==> config.mk <==
export PLATFORM = ihp-sg13g2
export DESIGN_NAME = psum_collector_flat
export DESIGN_NICKNAME = d
export VERILOG_FILES = /design/src/rtl/psum_collector_pkg.sv /design/src/rtl/psum_collector_if.sv /design/src/rtl/psum_collector_requant_unit.sv /design/src/rtl/psum_collector.sv /design/src/flat_wrapper.sv
export SDC_FILE = /design/constraint.sdc
export NUM_CORES = 1
export LEC_CHECK = 0
export BUFFER_PORTS_ARGS = -buffer_cell sg13g2_buf_4
export CORE_ASPECT_RATIO = 1.5
export CORE_MARGIN = 20
export CORE_UTILIZATION = 58
export DETAILED_ROUTE_END_ITERATION = 8
export PLACE_DENSITY = 0.78
export SYNTH_ARGS = -nofsm -noshare
export SYNTH_HDL_FRONTEND = slang
export SYNTH_SLANG_ARGS = --single-unit
==> constraint.sdc <==
create_clock -name clk -period 4 [get_ports clk]
set_clock_uncertainty 0.05 [all_clocks]
set_input_delay 0.8 -clock clk [delete_from_list [all_inputs] [get_ports clk]]
set_output_delay 0.8 -clock clk [all_outputs]
set_load 0.005 [all_outputs]
==> src/rtl/psum_collector_pkg.sv <==
// Shared constants and FSM encoding for the partial-sum collector and its
// requantization datapath.
package cnn_pkg;

  localparam int DEF_PSUM_WIDTH = 16;
  localparam int DEF_ACC_WIDTH  = 24;
  localparam int DEF_OFM_WIDTH  = 8;
  localparam int DEF_DEPTH      = 16;

  typedef enum logic [1:0] {
    ST_IDLE  = 2'd0,
    ST_ACCUM = 2'd1,
    ST_DRAIN = 2'd2,
    ST_DONE  = 2'd3
  } state_e;

endpackage

==> src/rtl/psum_collector_if.sv <==
// Streaming bus between a PE column, the collector and the output consumer.
interface psum_collector_if import cnn_pkg::*; #(
  parameter int PSUM_WIDTH = DEF_PSUM_WIDTH,
  parameter int OFM_WIDTH  = DEF_OFM_WIDTH
);

  logic                         psum_valid;
  logic signed [PSUM_WIDTH-1:0] psum_in;
  logic                         ofm_valid;
  logic                         ofm_ready;
  logic signed [OFM_WIDTH-1:0]  ofm_data;

  modport master (
    output psum_valid, psum_in, ofm_ready,
    input  ofm_valid, ofm_data
  );

  modport slave (
    input  psum_valid, psum_in, ofm_ready,
    output ofm_valid, ofm_data
  );

endinterface

==> src/rtl/psum_collector_requant_unit.sv <==
// Combinational requantizer: floor arithmetic shift, optional ReLU, then
// saturation to the signed output range.
module requant_unit import cnn_pkg::*; #(
  parameter int ACC_WIDTH = DEF_ACC_WIDTH,
  parameter int OFM_WIDTH = DEF_OFM_WIDTH
) (
  input  logic signed [ACC_WIDTH-1:0] acc_in,
  input  logic        [3:0]           shift,
  input  logic                        relu,
  output logic signed [OFM_WIDTH-1:0] ofm_out
);

  localparam logic signed [ACC_WIDTH-1:0] OFM_MAX = ACC_WIDTH'((1 << (OFM_WIDTH - 1)) - 1);
  localparam logic signed [ACC_WIDTH-1:0] OFM_MIN = ~OFM_MAX;

  logic signed [ACC_WIDTH-1:0] shifted;
  logic signed [ACC_WIDTH-1:0] rectified;

  always_comb begin
    shifted   = acc_in >>> shift;
    rectified = (relu && shifted[ACC_WIDTH-1]) ? '0 : shifted;
    if (rectified > OFM_MAX) begin
      ofm_out = OFM_WIDTH'(OFM_MAX);
    end else if (rectified < OFM_MIN) begin
      ofm_out = OFM_WIDTH'(OFM_MIN);
    end else begin
      ofm_out = OFM_WIDTH'(rectified);
    end
  end

endmodule

==> src/rtl/psum_collector.sv <==
// Accumulates partial sums over several passes per output pixel, then drains
// the requantized results as a ready/valid stream.
module psum_collector import cnn_pkg::*; #(
  parameter  int PSUM_WIDTH = DEF_PSUM_WIDTH,
  parameter  int ACC_WIDTH  = DEF_ACC_WIDTH,
  parameter  int OFM_WIDTH  = DEF_OFM_WIDTH,
  parameter  int DEPTH      = DEF_DEPTH,
  localparam int PIX_W      = $clog2(DEPTH) + 1,
  localparam int IDX_W      = (DEPTH > 1) ? $clog2(DEPTH) : 1
) (
  input  logic             clk,
  input  logic             rst_n,
  input  logic             cfg_start,
  input  logic [PIX_W-1:0] cfg_num_pix,
  input  logic [3:0]       cfg_num_pass,
  input  logic [3:0]       cfg_shift,
  input  logic             cfg_relu,
  psum_collector_if.slave  bus,
  output logic             busy,
  output logic             done
);

  state_e                      state_q, state_d;
  logic [IDX_W-1:0]            pix_cnt_q, pix_cnt_d;
  logic [IDX_W-1:0]            rd_ptr_q, rd_ptr_d;
  logic [3:0]                  pass_cnt_q, pass_cnt_d;
  logic [PIX_W-1:0]            num_pix_q, num_pix_d;
  logic [3:0]                  num_pass_q, num_pass_d;
  logic [3:0]                  shift_q, shift_d;
  logic                        relu_q, relu_d;
  logic                        ofm_valid_q, ofm_valid_d;
  logic signed [OFM_WIDTH-1:0] ofm_data_q, ofm_data_d;
  logic                        busy_q, busy_d;
  logic                        done_q, done_d;
  logic signed [ACC_WIDTH-1:0] acc_q [DEPTH];
  logic signed [ACC_WIDTH-1:0] acc_d [DEPTH];

  logic signed [ACC_WIDTH-1:0] psum_ext;
  logic signed [ACC_WIDTH-1:0] rq_in;
  logic signed [OFM_WIDTH-1:0] rq_out;
  logic                        load_out;
  logic                        last_pix, last_pass, last_beat;

  assign psum_ext  = ACC_WIDTH'(bus.psum_in);
  assign last_pix  = (PIX_W'(pix_cnt_q) == num_pix_q - PIX_W'(1));
  assign last_pass = (pass_cnt_q == num_pass_q - 4'd1);
  assign last_beat = (PIX_W'(rd_ptr_q) == num_pix_q - PIX_W'(1));

  always_comb begin
    state_d     = state_q;
    pix_cnt_d   = pix_cnt_q;
    rd_ptr_d    = rd_ptr_q;
    pass_cnt_d  = pass_cnt_q;
    num_pix_d   = num_pix_q;
    num_pass_d  = num_pass_q;
    shift_d     = shift_q;
    relu_d      = relu_q;
    ofm_valid_d = ofm_valid_q;
    acc_d       = acc_q;
    load_out    = 1'b0;

    case (state_q)
      ST_IDLE: begin
        if (cfg_start) begin
          if (cfg_num_pix == '0) begin
            num_pix_d = PIX_W'(1);
          end else if (cfg_num_pix > PIX_W'(DEPTH)) begin
            num_pix_d = PIX_W'(DEPTH);
          end else begin
            num_pix_d = cfg_num_pix;
          end
          num_pass_d = (cfg_num_pass == 4'd0) ? 4'd1 : cfg_num_pass;
          shift_d    = cfg_shift;
          relu_d     = cfg_relu;
          pix_cnt_d  = '0;
          pass_cnt_d = '0;
          rd_ptr_d   = '0;
          state_d    = ST_ACCUM;
        end
      end

      ST_ACCUM: begin
        if (bus.psum_valid) begin
          acc_d[pix_cnt_q] = (pass_cnt_q == 4'd0) ? psum_ext : acc_q[pix_cnt_q] + psum_ext;
          if (last_pix) begin
            pix_cnt_d = '0;
            // The first beat is sourced from acc_d so it reflects this cycle's final write.
            if (last_pass) begin
              state_d     = ST_DRAIN;
              rd_ptr_d    = '0;
              ofm_valid_d = 1'b1;
              load_out    = 1'b1;
            end else begin
              pass_cnt_d = pass_cnt_q + 4'd1;
            end
          end else begin
            pix_cnt_d = pix_cnt_q + IDX_W'(1);
          end
        end
      end

      ST_DRAIN: begin
        if (ofm_valid_q && bus.ofm_ready) begin
          if (last_beat) begin
            ofm_valid_d = 1'b0;
            state_d     = ST_DONE;
          end else begin
            rd_ptr_d = rd_ptr_q + IDX_W'(1);
            load_out = 1'b1;
          end
        end
      end

      ST_DONE: state_d = ST_IDLE;

      default: state_d = ST_IDLE;
    endcase

    busy_d = (state_d != ST_IDLE);
    done_d = (state_d == ST_DONE);
  end

  assign rq_in      = acc_d[rd_ptr_d];
  assign ofm_data_d = load_out ? rq_out : ofm_data_q;

  requant_unit #(
    .ACC_WIDTH (ACC_WIDTH),
    .OFM_WIDTH (OFM_WIDTH)
  ) u_requant (
    .acc_in  (rq_in),
    .shift   (shift_q),
    .relu    (relu_q),
    .ofm_out (rq_out)
  );

  always_ff @(posedge clk or negedge rst_n) begin
    if (!rst_n) begin
      state_q     <= ST_IDLE;
      pix_cnt_q   <= '0;
      rd_ptr_q    <= '0;
      pass_cnt_q  <= '0;
      num_pix_q   <= PIX_W'(1);
      num_pass_q  <= 4'd1;
      shift_q     <= '0;
      relu_q      <= 1'b0;
      ofm_valid_q <= 1'b0;
      ofm_data_q  <= '0;
      busy_q      <= 1'b0;
      done_q      <= 1'b0;
    end else begin
      state_q     <= state_d;
      pix_cnt_q   <= pix_cnt_d;
      rd_ptr_q    <= rd_ptr_d;
      pass_cnt_q  <= pass_cnt_d;
      num_pix_q   <= num_pix_d;
      num_pass_q  <= num_pass_d;
      shift_q     <= shift_d;
      relu_q      <= relu_d;
      ofm_valid_q <= ofm_valid_d;
      ofm_data_q  <= ofm_data_d;
      busy_q      <= busy_d;
      done_q      <= done_d;
    end
  end

  // Accumulator contents are don't-care after reset, so they carry no reset.
  always_ff @(posedge clk) begin
    acc_q <= acc_d;
  end

  assign bus.ofm_valid = ofm_valid_q;
  assign bus.ofm_data  = ofm_data_q;
  assign busy          = busy_q;
  assign done          = done_q;

endmodule

==> src/flat_wrapper.sv <==
// flat-port wrapper written by rule: the top's interface ports become plain ports
module psum_collector_flat import cnn_pkg::*;
#(
  parameter  int PSUM_WIDTH = DEF_PSUM_WIDTH,
  parameter  int ACC_WIDTH  = DEF_ACC_WIDTH,
  parameter  int OFM_WIDTH  = DEF_OFM_WIDTH,
  parameter  int DEPTH      = DEF_DEPTH,
  localparam int PIX_W      = $clog2(DEPTH) + 1,
  localparam int IDX_W      = (DEPTH > 1) ? $clog2(DEPTH) : 1
)
  (clk, rst_n, cfg_start, cfg_num_pix, cfg_num_pass, cfg_shift, cfg_relu, busy, done, bus_psum_valid, bus_psum_in, bus_ofm_ready, bus_ofm_valid, bus_ofm_data);
  psum_collector_if #(.PSUM_WIDTH(PSUM_WIDTH), .OFM_WIDTH(OFM_WIDTH)) bus_i ();
  input  logic clk;
  input  logic rst_n;
  input  logic cfg_start;
  input  logic [PIX_W-1:0] cfg_num_pix;
  input  logic [3:0] cfg_num_pass;
  input  logic [3:0] cfg_shift;
  input  logic cfg_relu;
  output logic busy;
  output logic done;
  input wire logic [$bits(bus_i.psum_valid)-1:0] bus_psum_valid;
  input wire logic [$bits(bus_i.psum_in)-1:0] bus_psum_in;
  input wire logic [$bits(bus_i.ofm_ready)-1:0] bus_ofm_ready;
  output wire logic [$bits(bus_i.ofm_valid)-1:0] bus_ofm_valid;
  output wire logic [$bits(bus_i.ofm_data)-1:0] bus_ofm_data;
  assign bus_i.psum_valid = bus_psum_valid;
  assign bus_i.psum_in = bus_psum_in;
  assign bus_i.ofm_ready = bus_ofm_ready;
  assign bus_ofm_valid = bus_i.ofm_valid;
  assign bus_ofm_data = bus_i.ofm_data;
  psum_collector #(.PSUM_WIDTH(PSUM_WIDTH), .ACC_WIDTH(ACC_WIDTH), .OFM_WIDTH(OFM_WIDTH), .DEPTH(DEPTH)) u_core (.clk(clk), .rst_n(rst_n), .cfg_start(cfg_start), .cfg_num_pix(cfg_num_pix), .cfg_num_pass(cfg_num_pass), .cfg_shift(cfg_shift), .cfg_relu(cfg_relu), .bus(bus_i), .busy(busy), .done(done));
endmodule
==> ihp-sg13g2_excerpts/config.mk <==
# From ihp-sg13g2/config.mk (excerpt)
# The design's config.mk overrides what is set with ?=.
export DONT_USE_CELLS += \
sg13g2_lgcp_1 \
sg13g2_sighold \
sg13g2_slgcp_1 \
sg13g2_dfrbp_2
export IO_PLACER_V ?= Metal2
export IO_PLACER_H ?= Metal3
export CORE_MARGIN ?= 17.5
export PLACE_DENSITY ?= 0.65
export MIN_ROUTING_LAYER    ?= Metal2
export MAX_ROUTING_LAYER    ?= Metal5
==> ihp-sg13g2_excerpts/tech.lef <==
# From ihp-sg13g2/lef/sg13g2_tech.lef (excerpt)
LAYER Metal1
  TYPE ROUTING ;
  DIRECTION HORIZONTAL ;
  PITCH 0.42 ;
  WIDTH 0.16 ;
END Metal1
LAYER Metal2
  TYPE ROUTING ;
  DIRECTION VERTICAL ;
  PITCH 0.48 ;
  WIDTH 0.20 ;
END Metal2
LAYER Metal3
  TYPE ROUTING ;
  DIRECTION HORIZONTAL ;
  PITCH 0.42 ;
  WIDTH 0.20 ;
END Metal3
LAYER Metal4
  TYPE ROUTING ;
  DIRECTION VERTICAL ;
  PITCH 0.48 ;
  WIDTH 0.20 ;
END Metal4
LAYER Metal5
  TYPE ROUTING ;
  DIRECTION HORIZONTAL ;
  PITCH 0.42 ;
  WIDTH 0.20 ;
END Metal5
# From ihp-sg13g2/lef/sg13g2_stdcell.lef (excerpt)
SITE CoreSite
  CLASS CORE ;
  SIZE 0.48 BY 3.78 ;
END CoreSite
==> ihp-sg13g2_excerpts/setRC.tcl <==
# From ihp-sg13g2/setRC.tcl (excerpt)
# kohm/um and pF/um, for estimates until the routed wires are extracted.
set_layer_rc -layer Metal2 -resistance 2.53519E-03 -capacitance 1.69121E-04
set_layer_rc -layer Metal3 -resistance 1.54329E-03 -capacitance 1.82832E-04
set_layer_rc -layer Metal4 -resistance 6.31424E-04 -capacitance 1.66454E-04
set_layer_rc -layer Metal5 -resistance 6.84051E-04 -capacitance 8.57431E-05
set_wire_rc -signal -resistance 2.07259E-03 -capacitance 1.73072E-04
set_wire_rc -clock -resistance 2.48603E-03 -capacitance 1.44812E-04
==> ihp-sg13g2_excerpts/cells.lib <==
/* Excerpt of the cell library that the flow read, with its values unchanged. Cells: for some kinds
   of gate, the type with the most instances after synthesis. Some cells of the worst setup path
   after layout are included. Some of that path's arcs have their delay table, in full. Of an arc's
   conditions, only those that set its delay on the path are kept. The other tables are samples, cut
   to their first index points. Other cells, attributes and tables are omitted. */
/* ihp-sg13g2/lib/sg13g2_stdcell_typ_1p20V_25C.lib */
library (sg13g2_stdcell_typ_1p20V_25C) {
  delay_model : table_lookup;
  capacitive_load_unit (1,pf);
  leakage_power_unit : "1pW";
  time_unit : "1ns";
  voltage_unit : "1V";
  nom_temperature : 25;
  nom_voltage : 1.2;
  operating_conditions (sg13g2_stdcell_typ_1p20V_25C) {
    process : 1;
    temperature : 25;
    voltage : 1.2;
  }
  lu_table_template (TIMING_DELAY_7x7ds1) {
    variable_1 : input_net_transition;
    variable_2 : total_output_net_capacitance;
  }
  power_lut_template (passive_POWER_7x1ds1) {
    variable_1 : input_transition_time;
  }
  cell (sg13g2_a221oi_1) {
    area : 14.5152;
    pin (Y) {
      direction : "output";
      function : "!((A1*A2)+(B1*B2)+C1)";
      timing () {
        related_pin : "A1";
        timing_sense : negative_unate;
        timing_type : combinational;
        when : "(A2 * B1 * !B2 * !C1)";
        cell_rise (TIMING_DELAY_7x7ds1) {
          index_1 ("0.0186, 0.0966, 0.174, 0.3294, 0.6408, 1.263, 2.5074");
          index_2 ("0.001, 0.0234, 0.039, 0.0648, 0.108, 0.18, 0.3");
          values ( \
            "0.10679, 0.30735, 0.444921, 0.671691, 1.05128, 1.68375, 2.7378", \
            "0.135137, 0.3378, 0.475713, 0.703604, 1.08316, 1.71695, 2.77014", \
            "0.154811, 0.360753, 0.498959, 0.72667, 1.1073, 1.73988, 2.79421", \
            "0.183059, 0.401952, 0.541986, 0.770378, 1.15091, 1.784, 2.83895", \
            "0.219355, 0.471195, 0.61993, 0.854234, 1.2376, 1.87153, 2.92674", \
            "0.256057, 0.574737, 0.74316, 0.998888, 1.39894, 2.04265, 3.09675", \
            "0.29415, 0.717137, 0.92849, 1.22462, 1.67253, 2.3567, 3.43885" \
          );
        }
      }
    }
    pin (A1) {
      direction : "input";
      capacitance : 0.00296655;
    }
    pin (A2) {
      direction : "input";
      capacitance : 0.00300247;
    }
    pin (B1) {
      direction : "input";
      capacitance : 0.00292453;
    }
    pin (B2) {
      direction : "input";
      capacitance : 0.00302059;
    }
    pin (C1) {
      direction : "input";
      capacitance : 0.0028559;
    }
  }
  cell (sg13g2_buf_16) {
    area : 45.36;
    pin (X) {
      direction : "output";
      function : "A";
      timing () {
        related_pin : "A";
        timing_sense : positive_unate;
        timing_type : combinational;
        cell_rise (TIMING_DELAY_7x7ds1) {
          index_1 ("0.0186, 0.0966, 0.174, 0.3294, 0.6408, 1.263, 2.5074");
          index_2 ("0.001, 0.3744, 0.624, 1.0368, 1.728, 2.88, 4.8");
          values ( \
            "0.0559696, 0.129942, 0.174003, 0.246122, 0.366899, 0.567565, 0.901839", \
            "0.09361, 0.168776, 0.212744, 0.284899, 0.405533, 0.606663, 0.940961", \
            "0.118026, 0.195208, 0.238981, 0.311206, 0.431669, 0.632459, 0.966917", \
            "0.153532, 0.234971, 0.278392, 0.350112, 0.470125, 0.670778, 1.00496", \
            "0.20233, 0.294003, 0.336776, 0.408536, 0.527923, 0.72739, 1.06152", \
            "0.267844, 0.375442, 0.419163, 0.490642, 0.60992, 0.808407, 1.14129", \
            "0.357741, 0.487835, 0.534002, 0.609052, 0.728364, 0.926306, 1.25873" \
          );
        }
      }
    }
    pin (A) {
      direction : "input";
      capacitance : 0.0170499;
    }
  }
  cell (sg13g2_dfrbpq_1) {
    area : 48.9888;
    cell_leakage_power : 510.516;
    pin (Q) {
      direction : "output";
      function : "IQ";
    }
    pin (CLK) {
      direction : "input";
      capacitance : 0.00276968;
      internal_power () {
        rise_power (passive_POWER_7x1ds1) {
          index_1 ("0.0186, 0.0966, 0.174");
          values ( \
            "0.0110468, 0.0106605, 0.0106869" \
          );
        }
      }
    }
    pin (D) {
      direction : "input";
      capacitance : 0.00141962;
    }
    pin (RESET_B) {
      direction : "input";
      capacitance : 0.00508666;
    }
    ff (IQ,IQN) {
      clear : "RESET_B'";
      clocked_on : "CLK";
      next_state : "D";
    }
  }
  cell (sg13g2_nand2_1) {
    area : 7.2576;
    cell_leakage_power : 81.2456;
    pin (Y) {
      direction : "output";
      function : "!(A*B)";
    }
    pin (A) {
      direction : "input";
      capacitance : 0.00288593;
    }
    pin (B) {
      direction : "input";
      capacitance : 0.00297812;
    }
  }
  cell (sg13g2_nand2_2) {
    area : 10.8864;
    pin (Y) {
      direction : "output";
      function : "!(A*B)";
      timing () {
        related_pin : "A";
        timing_sense : negative_unate;
        timing_type : combinational;
        cell_fall (TIMING_DELAY_7x7ds1) {
          index_1 ("0.0186, 0.0966, 0.174, 0.3294, 0.6408, 1.263, 2.5074");
          index_2 ("0.001, 0.0468, 0.078, 0.1296, 0.216, 0.36, 0.6");
          values ( \
            "0.027759, 0.128487, 0.194985, 0.3049, 0.488909, 0.795165, 1.30555", \
            "0.0486642, 0.169885, 0.237191, 0.347275, 0.531201, 0.837848, 1.34838", \
            "0.0604594, 0.205843, 0.277278, 0.388975, 0.572965, 0.879277, 1.39052", \
            "0.0763355, 0.262417, 0.345925, 0.467489, 0.655471, 0.962134, 1.4726", \
            "0.099341, 0.346731, 0.452737, 0.598365, 0.809961, 1.12933, 1.64114", \
            "0.131764, 0.467953, 0.607116, 0.796369, 1.05556, 1.42464, 1.97195", \
            "0.178595, 0.631576, 0.82412, 1.07624, 1.41814, 1.88283, 2.53313" \
          );
        }
      }
    }
    pin (A) {
      direction : "input";
      capacitance : 0.00559162;
    }
    pin (B) {
      direction : "input";
      capacitance : 0.00571313;
    }
  }
  cell (sg13g2_nor2_1) {
    area : 7.2576;
    cell_leakage_power : 82.9235;
    pin (Y) {
      direction : "output";
      function : "!(A+B)";
    }
    pin (A) {
      direction : "input";
      capacitance : 0.00304068;
    }
    pin (B) {
      direction : "input";
      capacitance : 0.00291906;
    }
  }
}
### Use of the excerpt's cells after synthesis

Cells by type
* nand2_1: number 464, area of all instances 3367.5 µm²
* nor2_1: number 457, area of all instances 3316.7 µm²
* dfrbpq_1: number 423, area of all instances 20722.3 µm²
* a221oi_1: number 101, area of all instances 1466.0 µm²
* buf_16: number 15, area of all instances 680.4 µm²
* nand2_2: number 7, area of all instances 76.2 µm²
* other types (37): number 2603, area of all instances 31464.5 µm²
* total: number 4070, area of all instances 61093.6 µm²

### Cell delays on the worst setup path of the routed design

Loads are pin plus wire capacitance. Wire resistance can move a delay away from a plain table lookup.

* path kind: flip-flop to flip-flop
* clock arrival at the launching flip-flop: 0.3110 ns

Arcs
* dfrbpq_2: pins CLK to Q, edges rise to rise, input wire delay 0.0000 ns, slew at the input 0.0292 ns, fanout 3, load 0.0469 pF, arc delay 0.2439 ns
* buf_16: pins A to X, edges rise to rise, input wire delay 0.0010 ns, slew at the input 0.1024 ns, fanout 6, load 0.1068 pF, arc delay 0.1136 ns
* buf_16: pins A to X, edges rise to rise, input wire delay 0.0082 ns, slew at the input 0.0447 ns, fanout 8, load 0.0753 pF, arc delay 0.0830 ns
* buf_16: pins A to X, edges rise to rise, input wire delay 0.0006 ns, slew at the input 0.0324 ns, fanout 5, load 0.0624 pF, arc delay 0.0744 ns
* mux4_1: pins S0 to X, edges rise to fall, input wire delay 0.0012 ns, slew at the input 0.0291 ns, fanout 2, load 0.0121 pF, arc delay 0.2402 ns
* a22oi_1: pins A2 to Y, edges fall to rise, input wire delay 0.0002 ns, slew at the input 0.0656 ns, fanout 2, load 0.0251 pF, arc delay 0.2220 ns
* and4_1: pins C to X, edges rise to rise, input wire delay 0.0008 ns, slew at the input 0.2391 ns, fanout 2, load 0.0125 pF, arc delay 0.2438 ns
* buf_1: pins A to X, edges rise to rise, input wire delay 0.0002 ns, slew at the input 0.0758 ns, fanout 1, load 0.0066 pF, arc delay 0.0905 ns
* buf_1: pins A to X, edges rise to rise, input wire delay 0.0001 ns, slew at the input 0.0375 ns, fanout 1, load 0.0069 pF, arc delay 0.0749 ns
* buf_1: pins A to X, edges rise to rise, input wire delay 0.0001 ns, slew at the input 0.0373 ns, fanout 1, load 0.0075 pF, arc delay 0.0767 ns
* buf_1: pins A to X, edges rise to rise, input wire delay 0.0001 ns, slew at the input 0.0398 ns, fanout 1, load 0.0063 pF, arc delay 0.0743 ns
* buf_1: pins A to X, edges rise to rise, input wire delay 0.0001 ns, slew at the input 0.0354 ns, fanout 1, load 0.0038 pF, arc delay 0.0651 ns
* [... 7 more ...]
* nor4_2: pins A to Y, edges fall to rise, input wire delay 0.0001 ns, slew at the input 0.0670 ns, fanout 1, load 0.0267 pF, arc delay 0.2813 ns
* buf_8: pins A to X, edges rise to rise, input wire delay 0.0009 ns, slew at the input 0.2749 ns, fanout 4, load 0.0334 pF, arc delay 0.1548 ns
* nor3_1: pins B to Y, edges rise to fall, input wire delay 0.0013 ns, slew at the input 0.0406 ns, fanout 1, load 0.0091 pF, arc delay 0.0550 ns
* a221oi_1: pins C1 to Y, edges fall to rise, input wire delay 0.0001 ns, slew at the input 0.0500 ns, fanout 2, load 0.0139 pF, arc delay 0.1695 ns
* nand2_2: pins A to Y, edges rise to fall, input wire delay 0.0002 ns, slew at the input 0.2347 ns, fanout 2, load 0.0178 pF, arc delay 0.1256 ns
* a221oi_1: pins A1 to Y, edges fall to rise, input wire delay 0.0005 ns, slew at the input 0.0964 ns, fanout 2, load 0.0095 pF, arc delay 0.2122 ns
* and3_1: pins A to X, edges rise to rise, input wire delay 0.0001 ns, slew at the input 0.1824 ns, fanout 1, load 0.0064 pF, arc delay 0.1654 ns
* nand4_1: pins D to Y, edges rise to fall, input wire delay 0.0001 ns, slew at the input 0.0476 ns, fanout 1, load 0.0040 pF, arc delay 0.1169 ns
* o21ai_1: pins A2 to Y, edges fall to rise, input wire delay 0.0000 ns, slew at the input 0.0865 ns, fanout 3, load 0.0155 pF, arc delay 0.1895 ns
* buf_2: pins A to X, edges rise to rise, input wire delay 0.0003 ns, slew at the input 0.1848 ns, fanout 5, load 0.0260 pF, arc delay 0.1598 ns
* a21oi_1: pins B1 to Y, edges rise to fall, input wire delay 0.0003 ns, slew at the input 0.0666 ns, fanout 1, load 0.0044 pF, arc delay 0.0459 ns
* a21oi_1: pins B1 to Y, edges fall to rise, input wire delay 0.0000 ns, slew at the input 0.0585 ns, fanout 1, load 0.0021 pF, arc delay 0.0650 ns

* data arrival time: 4.6944 ns
* required time: 4.1345 ns
* slack: -0.5600 ns

==> flow_summary.yaml <==
timing:
  finalHoldViolCount: 0
  finalCritPeriodShare: 1.14
  slew_headroom: 0.691
  achievable-frequency_mhz: 219
  drv_fanout: 0
  slew_violations: 0
  setup_repair_after_global_routing_missed_its_margin: "yes"
  timing_worst_slew_pin_value_ps: 774
  period_minus_slack_ps: 4560
  setup_viol_count_final: 7
  holdWs_ps: 250
  final_critical_path_setup_slack_ps: -560
synth:
  synth_common_cells: "sg13g2_nand2_1 (464), sg13g2_nor2_1 (457), sg13g2_dfrbpq_1 (423), sg13g2_o21ai_1 (412), sg13g2_a21oi_1 (380)"
  yosysSeqAreaShare: 0.339
  synthTopCellsByArea: "sg13g2_dfrbpq_1 (34%), sg13g2_mux4_1 (8.5%), sg13g2_o21ai_1 (6.1%), sg13g2_mux2_1 (5.9%), sg13g2_a21oi_1 (5.6%)"
  synth.avg_cell_area_um2: 15.0
  synthDominantAreaCellType: "sg13g2_dfrbpq_1"
  syn-cell-area_mm2: 0.0611
  ys_ff_latch: 423
  dominantRegCellSynth: "sg13g2_dfrbpq_1"
  netlist_instances: 4070
  synth_top_cell_area_share: 0.339
  yosys_warnings: 1
  yosys.cell_count.top_type: "sg13g2_nand2_1"
  netlist-cell-type-count: 43
finish:
  fraction_of_layout_cells_with_a_size_suffix_above_1: 0.117
  post_layout_nonfiller_instances: 5660
  antenna_cells_inserted: 0
  final_nets: 5693
  final_area_mm2: 0.0769
  final_util: 0.740
  layout-area-overhead-vs-synth_pct: 25.9
cts:
  cts.htree.levels: 3
  clkTransAtPathRegs_ps: 30
  max-clock-path-buffers: 3
  cts_num_sinks: 423
  number_of_buffers_created_by_cts: 62
  clockRootBuffer: "sg13g2_buf_16"
  cts_tree: "built"
  insertion_delay_ps: 310
power_and_ir_drop:
  design_power_total_mw: 35.2
  pwr-share-comb: 0.634
  power_density_mw_per_mm2: 457
  pwr-share-clk: 0.107
  switching_share: 0.422
  share_seq_of_total_power: 0.259
  leakagePower_nw: 2300
  ir_drop_v: 0.0151
  power_switching_mw: 14.8
  p_int_mw: 20.3
route:
  first_iter_violations: 5276
  drt-pass1-iter-count: 5
  ant_nets: 0
  drt-total-wl_um: 213000
  dr_wl_cell_um: 37.6
  avgViaCountPerCell: 7.30
  via_count: 41300
  drcViolationCount: 0
critical_path:
  required_ps: 4130
  critical-path-top-delay-family: "compound AO/OA/AOI/OAI gates"
  worstPathArrival_ps: 4690
  startpoint_type: "flip-flop"
  endpoint_type_of_the_worst_setup_path: "flip-flop"
  critical-path-top-cell-by-count: "sg13g2_buf_1"
  path_class: "reg2reg"
  worstPathMaxFanout: 8
  cp_num_buf_inv: 11
  cp_slowest_stage_delay_ps: 280
  cp_max_delay_cell: "sg13g2_nor4_2"
global_route:
  global_route.overflow_total: 0
  globalRoutemetal3Util: 0.259
  antenna_found_initial: 0
  grt_use_metal2: 0.479
  globalRouteTotalUtil: 0.201
  grt_most_used_layer: "Metal2"
  first_global_vias: 36400
  grtUsagemetal4: 0.0973
  maximum_number_of_pins_on_one_net_before_global_route_repair: 9
  global_route_wire_length_before_repair_um: 299000
floorplanning:
  die_h_um: 438
  num_tap_cells: 0
  design.die.area_mm2: 0.133
  std_cell_rows: 104
  chipWidth_um: 305
  core_region_area_mm2: 0.104
  io_pins: 46
  starting_density_of_the_core: 0.588
placement:
  gp_congestion: 0.696
  place.port_buffers: 45
  dpl-instance-area_mm2: 0.0727
  placed_cells_incl_taps: 5503
  place_hpwl_um: 170000
flow_run:
  max_cap_violations: 0
worst_hold_path:
  worst_hold_path_type: "reg2reg"
run_status:
  result_of_the_run: "finished, violations left"
  violations: "negative setup slack"
through the flow:
step	setup slack [ps]	TNS (ps)
floorplan	23.1	0
global placement	-502	-3360
detailed placement	-556	-3730
CTS	-215	-1430
global route	-577	-3890
finish	-560	-3750
cell type report:
cell class | count | area [um2]
Clock inverter | 1 | 5.44
Multi-Input combinational cell | 3035 | 34100
Tie cell | 384 | 2790
Timing Repair Buffer | 1676 | 15900
Inverter | 76 | 432
Clock buffer | 65 | 2950
Sequential cell | 423 | 20700
Fill cell | 4406 | 27000
registers in the layout (all words and copies together), names as in the netlist:
signal                flops
u_core.acc_q            384
u_core.bus.ofm_data       8
u_core.num_pix_q          5
u_core.num_pass_q         4
u_core.pass_cnt_q         4
u_core.pix_cnt_q          4
u_core.rd_ptr_q           4
u_core.shift_q            4
u_core.state_q            2
u_core.bus.ofm_valid      1
u_core.busy               1
u_core.done               1
u_core.relu_q             1
worst reg2reg max path: cells and delay by family, from the launching register on:
kind	cells	stage delay [ps]
AO/OA/AOI/OAI	11	1670
buffers and inverters	11	1060
flip-flops	1	240
multiplexers	1	240
AND/OR/NAND/NOR	7	1180
layout by cell type, fill, tap and decap left out, types with 28 or more instances in the layout:
| master | netlist | layout |
|---|---|---|
| sg13g2_nand3b_1 | 28 | 28 |
| sg13g2_nand3_1 | 117 | 117 |
| sg13g2_dfrbpq_1 | 423 | 422 |
| sg13g2_a21o_1 | 58 | 58 |
| sg13g2_and3_1 | 40 | 39 |
| sg13g2_or2_1 | 34 | 32 |
| sg13g2_nor2_1 | 457 | 451 |
| sg13g2_o21ai_1 | 412 | 412 |
| sg13g2_nand2b_1 | 67 | 67 |
| sg13g2_buf_16 | 15 | 76 |
| sg13g2_inv_1 | 68 | 69 |
| sg13g2_a21oi_1 | 380 | 372 |
| sg13g2_tiehi | 1 | 384 |
| sg13g2_nor2b_1 | 34 | 34 |
| sg13g2_xnor2_1 | 49 | 49 |
| sg13g2_buf_8 | 46 | 123 |
| sg13g2_buf_1 | 248 | 1179 |
| sg13g2_buf_2 | 154 | 236 |
| sg13g2_nor3_1 | 93 | 90 |
| sg13g2_and4_1 | 33 | 28 |
| sg13g2_a221oi_1 | 101 | 101 |
| sg13g2_buf_4 | 72 | 127 |
| sg13g2_a22oi_1 | 71 | 71 |
| sg13g2_nand4_1 | 46 | 46 |
| sg13g2_mux4_1 | 137 | 137 |
| sg13g2_nor4_1 | 47 | 41 |
| sg13g2_mux2_1 | 198 | 196 |
| sg13g2_nand2_1 | 464 | 461 |
| sg13g2_and2_1 | 74 | 72 |
layer usage:
metal | part of all wire | wire length, um
Metal3 | 0.36 | 76700
Metal4 | 0.23 | 49100
Metal5 | 0.012 | 2480
Metal2 | 0.40 | 84400
path summary, 6_finish.rpt:
| kind | from | to | slack (ps) | depth (start not counted) |
|---|---|---|---|---|
| hold / removal | u_core.acc_q[352]$_DFF_P_ | u_core.acc_q[352]$_DFF_P_ | 250 | 2 |
| max in group asynchronous | rst_n | u_core.pix_cnt_q[1]$_DFFE_PN0P_ | 2260 | 4 |
| setup / recovery | u_core.pix_cnt_q[0]$_DFFE_PN0P_ | u_core.bus.ofm_data[0]$_DFFE_PN0P_ | -560 | 30 |
| setup reg to reg | u_core.pix_cnt_q[0]$_DFFE_PN0P_ | u_core.bus.ofm_data[0]$_DFFE_PN0P_ | -560 | 30 |
| hold reg to reg | u_core.acc_q[352]$_DFF_P_ | u_core.acc_q[352]$_DFF_P_ | 250 | 2 |
| min in group asynchronous | rst_n | u_core.num_pass_q[0]$_DFFE_PN1P_ | 660 | 1 |
repair_timing:
item | in CTS | in global routing
endpoints found under the setup margin | 7 | 7
gates resized for setup | 60 | 28
hold buffers | 0 | 0
pin swaps | 66 | 65
setup buffers | 64 | 27
cells by family (layout without fill, tap and decap cells):
group,after synthesis,count (layout),synth area share
other,1,384,0.000119
xor gates and xnor gates,58,58,0.0138
muxes,340,340,0.146
AOI/OAI and AO/OA,1033,1033,0.169
and+or+nand+nor,1604,1604,0.227
buffers and inverters,611,1818,0.105
DFF,423,423,0.339
power groups by stage:
stage / sequential, mW / clock [mW] / combinational [mW]
after CTS: 9.06 / 3.70 / 21.0
after global placement: 9.02 / 0 / 19.6
after global routing: 9.19 / 3.85 / 23.3
after detailed placement: 9.07 / 0 / 20.0
after floorplan: 8.71 / 0 / 12.8
final: 9.10 / 3.76 / 22.3
(Power assumes the default switching activity.)
